--- src/rtl/audio_mixer_pwm.sv ---
// Tone mixer with master fade envelope, driving a single PWM speaker pin.
// Each tone is gated by its gain and the gated gains are summed. The sum is scaled,
// saturated and faded once per PWM period, and becomes the duty for the next period.
module audio_mixer_pwm #(
  parameter int unsigned NUM_CH     = 4,
  parameter int unsigned GAIN_W     = 4,
  parameter int unsigned PWM_W      = 8,
  parameter int unsigned DUTY_SCALE = 4,
  parameter int unsigned FADE_DIV   = 64
) (
  input  logic                     clk,
  input  logic                     rst_n,
  input  logic [NUM_CH-1:0]        tone_in,
  input  logic [NUM_CH*GAIN_W-1:0] ch_gain,
  input  logic                     mute,
  output logic                     audio_pwm_out,
  output logic                     sample_tick,
  output logic                     clip,
  output logic [4:0]               fade_level
);

  localparam int unsigned SumW     = GAIN_W + $clog2(NUM_CH) + $clog2(DUTY_SCALE) + 1;
  localparam int unsigned CmpW     = (SumW > PWM_W) ? SumW : PWM_W;
  localparam int unsigned FadeCntW = (FADE_DIV > 1) ? $clog2(FADE_DIV) : 1;
  localparam int unsigned ProdW    = PWM_W + 5;

  localparam logic [PWM_W-1:0]    CntMax   = '1;
  localparam logic [FadeCntW-1:0] FadeLast = FadeCntW'(FADE_DIV - 1);
  localparam logic [4:0]          FadeFull = 5'd16;

  logic [NUM_CH-1:0]   tone_q;
  logic [PWM_W-1:0]    pwm_cnt;
  logic [PWM_W-1:0]    duty_q;
  logic [FadeCntW-1:0] fade_cnt;
  logic [FadeCntW-1:0] fade_cnt_d;
  logic [4:0]          fade_level_d;

  logic [SumW-1:0]  raw_sum;
  logic [SumW-1:0]  scaled;
  logic [CmpW-1:0]  scaled_w;
  logic             clip_next;
  logic [PWM_W-1:0] sat;
  logic [ProdW-1:0] prod;
  logic [PWM_W-1:0] duty;
  logic             wrap;

  assign wrap = (pwm_cnt == CntMax);

  // Gated gain sum, scaling, saturation and fade scaling of the next duty.
  always_comb begin
    raw_sum = '0;
    for (int unsigned i = 0; i < NUM_CH; i++) begin
      if (tone_q[i]) begin
        raw_sum = raw_sum + SumW'(ch_gain[i*GAIN_W +: GAIN_W]);
      end
    end
    scaled    = raw_sum * SumW'(DUTY_SCALE);
    scaled_w  = CmpW'(scaled);
    clip_next = (scaled_w > CmpW'(CntMax));
    sat       = clip_next ? CntMax : PWM_W'(scaled_w);
    prod      = ProdW'(sat) * ProdW'(fade_level);
    duty      = prod[PWM_W+3:4];
  end

  // Fade envelope: one step every FADE_DIV periods, direction chosen by mute at the step.
  always_comb begin
    fade_cnt_d   = fade_cnt;
    fade_level_d = fade_level;
    if (wrap) begin
      if (fade_cnt == FadeLast) begin
        fade_cnt_d = '0;
        if (mute && (fade_level != 5'd0)) begin
          fade_level_d = fade_level - 5'd1;
        end else if (!mute && (fade_level < FadeFull)) begin
          fade_level_d = fade_level + 5'd1;
        end
      end else begin
        fade_cnt_d = fade_cnt + FadeCntW'(1);
      end
    end
  end

  // Counter, per-period duty/clip load, envelope state and registered PWM output.
  always_ff @(posedge clk or negedge rst_n) begin
    if (!rst_n) begin
      tone_q        <= '0;
      pwm_cnt       <= '0;
      duty_q        <= '0;
      audio_pwm_out <= 1'b0;
      sample_tick   <= 1'b0;
      clip          <= 1'b0;
      fade_level    <= 5'd0;
      fade_cnt      <= '0;
    end else begin
      tone_q        <= tone_in;
      pwm_cnt       <= pwm_cnt + PWM_W'(1);
      audio_pwm_out <= (pwm_cnt < duty_q);
      sample_tick   <= wrap;
      fade_level    <= fade_level_d;
      fade_cnt      <= fade_cnt_d;
      // Duty uses the pre-step fade level; a new level shows one period later.
      if (wrap) begin
        duty_q <= duty;
        clip   <= clip_next;
      end
    end
  end

endmodule

--- config.mk ---
export PLATFORM = ihp-sg13g2
export DESIGN_NAME = audio_mixer_pwm
export DESIGN_NICKNAME = d
export VERILOG_FILES = /design/src/rtl/audio_mixer_pwm.sv
export SDC_FILE = /design/constraint.sdc
export NUM_CORES = 1
export LEC_CHECK = 0
export ABC_AREA = 1
export BUFFER_PORTS_ARGS = -buffer_cell sg13g2_buf_2
export CAP_MARGIN = 5
export CELL_PAD_IN_SITES_DETAIL_PLACEMENT = 1
export CELL_PAD_IN_SITES_GLOBAL_PLACEMENT = 2
export CORE_ASPECT_RATIO = 1.75
export CORE_MARGIN = 24
export CORE_UTILIZATION = 33
export DETAILED_ROUTE_END_ITERATION = 6
export PLACE_DENSITY_LB_ADDON = 0.05
export SLEW_MARGIN = 20
export SYNTH_ARGS = -nofsm -noshare
export SYNTH_HDL_FRONTEND = slang
export SYNTH_SLANG_ARGS = --single-unit
--- constraint.sdc ---
create_clock -name clk -period 3 [get_ports clk]
set_input_delay 0.6 -clock clk [delete_from_list [all_inputs] [get_ports clk]]
set_output_delay 0.6 -clock clk [all_outputs]
set_load 0.01 [all_outputs]
; Word level (Yosys, flattened, before mapping)
; Index checks and enable logic that the tools add are counted.
[classes]
muxes = 8
magnitude_cmp = 3
n_addsub = 7
n_reduce_logical = 6
multipliers = 1
eq_ne = 2
[ops]
columns = op, count
row1 = $mux 7, 3
row2 = $add 7x4->7, 2
row3 = $mul 8x5->12, 1
row4 = $mux 5, 2
row5 = $gt 9x8->1 const B, 1
row6 = $add 8x1->8 const B, 1
row7 = $eq 8x8->1 const B, 1
row8 = $lt 8x8->1, 1
row9 = $mux 8, 1
row10 = $add 6x1->6 const B, 1
row11 = $eq 6x6->1 const B, 1
row12 = $mux 6, 1
row13 = $add 4x4->5, 1
row14 = $add 5x1->5 const B, 1
row15 = $lt 5x5->1 const B, 1
row16 = $reduce_bool 5->1, 1
row17 = $sub 5x1->5 const B, 1
row18 = $mux 4, 1
row19 = $reduce_and 3->1, 1
row20 = $logic_and 1x1->1, 2
row21 = $reduce_bool 2->1, 1
row22 = $logic_not 1->1, 1
[word_totals]
input_bits = 23
output_inout_bits = 8
reg_bits = 34
word_cells = 35

; Depth between registers and ports, before layout
; Gate-level depths: netlist of the first run.
[logic_depth]
depth_word = 10
mapped_depth = 40
mapped_depth_nobuf = 39

; Worst setup path after synthesis of the first run
; OpenSTA, ideal clock, no wires.
[synth_timing]
path_kind = input to register
startpoint = input ch_gain[5]
endpoint = register duty_q[7]
t_arrival_ps = 2976
required_ps = 2880
path_stages = 31
setup_ps = 120
slack_ps = -96
n_path_buf = 0
cell_sequence = nand3_1 -> nand2_1 -> nand2_1 -> nand3_1 -> nand3_1 -> a21oi_2 -> inv_2 -> nand2_1 -> nand3_1 -> nand3_1 -> inv_1 -> o21ai_1 -> nand2_1 -> nand3_1 -> nand2_2 -> nor3_1 -> nor2_2 -> xnor2_1 -> xnor2_1 -> xnor2_1 -> xnor2_1 -> xnor2_1 -> nand2_1 -> nand2_2 -> nand2_2 -> nand2_2 -> nand2_2 -> nand2_1 -> nand2_1 -> nand3_1 -> nand2_1
[synth_via]
elab_chain_len = 9
[synth_rtl]
columns = item, line_no
row1 = from (decl), 14  ; input logic [NUM_CH*GAIN_W-1:0] ch_gain,
row2 = $add 4x4->5 *, 54  ; raw_sum = raw_sum + SumW'(ch_gain[i*GAIN_W +: GAIN_W]);
row3 = $mux 7 *, 53  ; if (tone_q[i]) begin
row4 = $add 7x4->7, 54
row5 = $mux 7 *, 53
row6 = $add 7x4->7, 54
row7 = $mux 7 *, 53
row8 = $gt 9x8->1, 59  ; clip_next = (scaled_w > CmpW'(CntMax));
row9 = $mux 8 *, 60  ; sat = clip_next ? CntMax : PWM_W'(scaled_w);
row10 = $mul 8x5->12 *, 61  ; prod = ProdW'(sat) * ProdW'(fade_level);
row11 = to (signal assigned), 103  ; duty_q <= duty;
row12 = to (decl), 33  ; logic [PWM_W-1:0] duty_q;
; Every way passes the cells marked *; elsewhere a longest branch is shown, timed or not.
; A chain may end at the register's enable or synchronous reset.

; Worst setup path after layout of the first run
[layout_timing]
startpoint = input ch_gain[4]
endpoint = register duty_q[7]
; Same word-level chain as after synthesis.

==> results of run 1 <==
[where the power goes]
| part | internal (mW) | total [mW] | switching (mW) |
|---|---|---|---|
| clock | 0.227 | 0.362 | 0.135 |
| sequential | 0.574 | 0.577 | 0.00323 |
| combinational | 0.0987 | 0.216 | 0.117 |
[routing by layer]
layer	wire length, um	vias to the layer above
Metal5	0	-
Metal4	547	0
Metal3	3950	63
Metal2	9890	1502
Metal1	-	2016
[cell usage after synthesis (all sizes together)]
cell type	count	share of area, %
nor3	6	0.98
o21ai	15	2.4
a21o	1	0.23
nand2b	5	0.81
nor2	49	6.6
xor2	14	3.6
nand3	74	12
xnor2	36	9.4
a22oi	7	1.4
buf	11	1.9
nand4	2	0.39
tielo	1	0.13
and2	2	0.33
inv	62	6.1
nand2	128	18
nand3b	3	0.68
dfrbpq	33	29
a21oi	24	4.2
or2	3	0.49
nor2b	9	1.6
[through the flow]
stage | instances | util [%] | TNS [ns]
2_1_floorplan | 485 | - | -0.0906
3_3_place_gp | 645 | 41.6 | -2.74
3_5_place_dp | 645 | 41.6 | -3.40
4_1_cts | 690 | 45.8 | -1.50
5_1_grt | 713 | 47.9 | -3.85
6_report | 713 | 47.9 | -1.97
[logic make-up after synthesis]
kind of cell    Yosys count  synth area share [%]
buf+inv                  73                  7.95
xor+xnor                 50                  13.0
simple gates            281                  41.6
other cells               1                 0.130
flops                    33                  29.0
compound gates           47                  8.24
[registers in the layout (all words and copies together) (netlist names)]
| name | flops |
|---|---|
| fade_cnt | 6 |
| audio_pwm_out | 1 |
| pwm_cnt | 8 |
| duty_q | 8 |
| tone_q | 4 |
| fade_level | 5 |
| sample_tick | 1 |
[final cells by class]
class                      count  share of cell area (%)
multi-input combinational    378                    47.8
timing repair buffer         223                    23.8
sequential                    33                    20.7
inverter                      62                    4.42
clock buffer                   9                    2.72
clock inverter                 7                   0.489
tie                            1                  0.0931
[worst paths after layout]
| check | slack, ns | to | from |
|---|---|---|---|
| worst min-delay path | 0.28 | fade_cnt[5] | fade_cnt[5] |
| worst min register to register | 0.28 | fade_cnt[5] | fade_cnt[5] |
| worst max-delay path | -0.51 | duty_q[7] | ch_gain[4] |
| min in group asynchronous | 0.65 | tone_q[0] | rst_n |
| max in group asynchronous | 1.81 | pwm_cnt[0] | rst_n |
| worst max register to register | -0.36 | duty_q[7] | tone_q[0] |
[critical path, delay by kind of cell]
kind,cells,cell delay [ns]
AND/OR/NAND/NOR,20,1.55
AO/OA/AOI/OAI,1,0.13
buffers and inverters,6,0.47
XOR/XNOR,5,0.79
[repair_timing]
item                       CTS  global route
cloned                       0             0
setup buffers               30            24
resized for setup           34            40
pin swaps                   34            56
setup endpoints to repair    7             7
==> qor.yml, run 1 <==
outcome: "finished with violations"
violations: "setup timing"
hp-class: "flop to flop"
cts_root_buffer: "buf_8"
fin_crit_ns: 3.51
numPortBuffers: 29
die_area_sq_um: 32100
setup_violations: 6
syn_inst: 485
use_metal3_pct: 6.37
grt_remaining_overflow: 0
start_util_pct: 34.2
avgRoutedWirePerCell_um: 20.2
layout_common_cells: "buf_1, nand2_1, nand3_1, inv_1, nand2_2"
drt_iter0_drc: 147
rsz0062_at_grt: "true"
core_sq_um: 16300
crit_path_start_kind: "primary input"
grt_usage_pct: 6.17
fin_skew_ns: 0.00295
num_io_pins: 31
clkSlewWorstSetupHoldPaths_ns: 0.03
min_path_cells: 1
grt_pass1_vias: 3536
syn_area_per_cell_sq_um: 11.5
post-place-ws_ns: -0.713
finalHoldViolations: 0
drc_errors: 0
drive_gt1_share_pct: 19.1
layout.nets: 731
ff_latch_area_sq_um: 1620
cts_sinks: 33
ir_drop_mv: 3.60
slew-limit-headroom_pct: 88.3
slew_viol_final: 0
syn-num-nets: 508
diodes: 0
grt_pass1_wl_mm: 22.6
tightest_slew_ns: 0.293
clock_path_buffers: 2
ys.warnings.count: 1
reg2reg_depth: 33
finalInstanceArea_sq_um: 7800
multi_input_area_sq_um: 3720
die_h_um: 220
cts_buffers: 9
slowest_delay_ns: 0.17
final_common_cell: "buf_1"
drv_fanout: 0
end_kind: "flop"
vias_per_cell: 5.02
taps: 0
period_share_pct: 117
firstDrtPassIters: 5
area_growth_pct: 40.0
place_congestion: 0.494
required_ns: 3.05
grt_use_metal2_pct: 20.0
dpl.hpwl_mm: 11.8
drtAntennaViolNets: 0
clock.fmax_mhz: 285
p_leak_nw: 487
power_density_nw_per_um2: 148
synth_cell_types: 27
die_w_um: 146
path_class: "primary input to flop"
postCtsHoldBufs: 0
clkLatencyLatePin_ns: 0.17
ys_ff_latch: 33
rows: 44
vias: 3581
finalWirelength_mm: 14.4
top_usage_layer: "Metal2"
power.total_mw: 1.15
use_metal4_pct: 0
grt_max_degree: 9
cap_violations: 0
antenna_found_initial: 0
cpMostUsedCell: "nand2_2"
syn_area_sq_um: 5570
dpl-instance-area_sq_um: 6780
slowest_stage: "xor2_1"
nFillCells: 1326
cts-htree-levels: 3
synth_seq_area_share_pct: 29.0
critPathMaxFanout: 4
critPathArrivalTime_ns: 3.56
holdWs_ns: 0.279
cts_tree: "done"
finalWorstSetupSlack_ns: -0.508
Power figures use the tool's default switching activity.
==> run 2: changes to the inputs <==
CAP_MARGIN = 20   (was 5)
CORE_UTILIZATION = 39   (was 33)
SKIP_CTS_REPAIR_TIMING = 1   (was not set)
clock period = 4.3 ns   (was 3 ns; I/O delays follow)
==> run 2 against run 1 <==
  * Sequential cell count is the same
  * Wire length shrank 18%
  * Cell count shrank 26%
  * Clock-buffer cell count is the same
  * Global-route usage shrank 0.29 points
  * Die area shrank 11%
  * Critical endpoint unchanged
  * Sequential power shrank 30%
  * Clock skew is essentially flat
  * Critical path type unchanged
  * Critical path depth grew 4
  * Core utilization shrank 4.5 points
  * Register-to-register slack gained 1.1 ns
  * The flow now finishes without violations
  * Via count shrank 18%
==> qor.yml, run 2 (synthesis gave the netlist of run 1 again) <==
nFillCells: 1121
drv_fanout: 0
cts-htree-levels: 3
dp_cells: 513
rsz0062_at_grt: "false"
p_leak_nw: 459
fin_skew_ns: 0.00335
firstDrtPassIters: 4
hp-class: "flop to flop"
grt_max_degree: 9
slowest_stage: "nand3_1"
layout_top_registers: "duty_q (8), pwm_cnt (8), fade_cnt (6)"
power_density_nw_per_um2: 122
grt_pass1_vias: 2990
cts_tree: "done"
die_area_sq_um: 28500
avgRoutedWirePerCell_um: 22.2
multi_input_area_sq_um: 3500
fin_crit_ns: 3.85
min_path_cells: 1
worst-path-stages: 36
numPortBuffers: 29
antenna_found_initial: 0
num_io_pins: 31
p_clk_share_pct: 33.8
switchingPower_uw: 153
die_h_um: 206
clkSlewWorstSetupHoldPaths_ns: 0.03
vias_per_cell: 5.52
clkLatencyLatePin_ns: 0.17
cts_root_buffer: "buf_8"
tightest_slew_ns: 0.288
clock_path_buffers: 2
cap_violations: 0
drt_iter0_drc: 122
taps: 0
critPathMaxFanout: 4
critPathArrivalTime_ns: 3.90
intPower_uw: 589
required_ns: 4.35
grt_usage_pct: 5.89
core_sq_um: 14000
diodes: 0
power_frac_seq_pct: 54.2
path_class: "primary input to flop"
path_delay_family: "simple AND/OR/NAND/NOR gates"
reg2reg_depth: 36
vias: 2932
area_growth_pct: 8.93
drive_gt1_share_pct: 11.9
die_w_um: 138
slew-limit-headroom_pct: 88.5
holdWs_ns: 0.279
combPwrFrac_pct: 12.0
dpl.hpwl_mm: 10.2
layout_common_cells: "nand2_1, nand3_1, inv_1, nor2_1, xnor2_1"
finalWirelength_mm: 11.8
cts_sinks: 33
final_common_cell: "nand2_1"
start_util_pct: 39.8
slew_viol_final: 0
drtAntennaViolNets: 0
cts_buffers: 9
setup_violations: 0
fin_tns_setup_ns: 0
cpMostUsedCell: "nand2_1"
ir_drop_mv: 1.46
end_kind: "flop"
period_share_pct: 89.5
grt_remaining_overflow: 0
finalHoldViolations: 0
rows: 41
clock.fmax_mhz: 260
layout.nets: 549
switching_share_pct: 20.6
crit_path_start_kind: "primary input"
place_congestion: 0.513
instances_no_fill: 531
crit_buf_inv: 2
grt_pass1_wl_mm: 18.9
ff_latch_area_sq_um: 1620
slowest_delay_ns: 0.18
outcome: "finished, final reports clean"
drc_errors: 0
## run 2: cell count changes in the layout (fill, tap and decap cells not counted), moves of 4 or more
cell / delta
nand2_2: -36
buf_8: -5
a21oi_1: +4
nand2_1: +36
a21oi_2: -4
buf_1: -170
nor2_1: +14
nor2_2: -14
## run 2: layer usage
| metal | up-vias | GRT usage (%) | wire length, um | part of all wire [%] |
|---|---|---|---|---|
| Metal5 | - | 0 | 0 | 0 |
| Metal3 | 29 | 6.58 | 3660 | 31 |
| Metal2 | 1254 | 18.5 | 7940 | 67 |
| Metal1 | 1649 | - | - | - |
| Metal4 | 0 | 0.0653 | 196 | 1.7 |
## run 2: power groups by stage
stage / combinational (mW) / sequential, mW / clock, mW
floorplan: 0.0615 / 0.404 / 0
global placement: 0.0876 / 0.406 / 0
detailed placement: 0.0890 / 0.406 / 0
CTS: 0.0892 / 0.402 / 0.257
global route: 0.102 / 0.402 / 0.271
finish: 0.0891 / 0.402 / 0.250
## run 2: final cells by class
class,instances,share of cell area [%]
Multi-Input combinational cell,378,57.7
Sequential cell,33,26.6
Timing Repair Buffer,41,5.77
Inverter,62,5.59
Clock buffer,9,3.50
Clock inverter,7,0.628
Tie cell,1,0.120
## run 2: worst paths after layout
kind / slack, ns / end / start
worst min-delay path: 0.28 / fade_cnt[3] / fade_cnt[3]
worst min register to register: 0.28 / fade_cnt[3] / fade_cnt[3]
min in group asynchronous: 0.92 / fade_cnt[4] / rst_n
worst max register to register: 0.76 / duty_q[7] / tone_q[0]
max in group asynchronous: 2.89 / duty_q[0] / rst_n
worst max-delay path: 0.45 / duty_q[7] / ch_gain[1]
## run 2: metrics by stage
step           util [%]  worst slack (ns)  instance area (sq um)  total power, mW
3_3_place_gp       41.5             0.397                   5800            0.493
4_1_cts            43.3             0.445                   6050            0.749
5_1_grt            43.4           0.00315                   6070            0.776
6_report           43.4             0.452                   6070            0.742
2_1_floorplan         -             0.944                   5570            0.466
3_5_place_dp       41.5             0.254                   5800            0.495
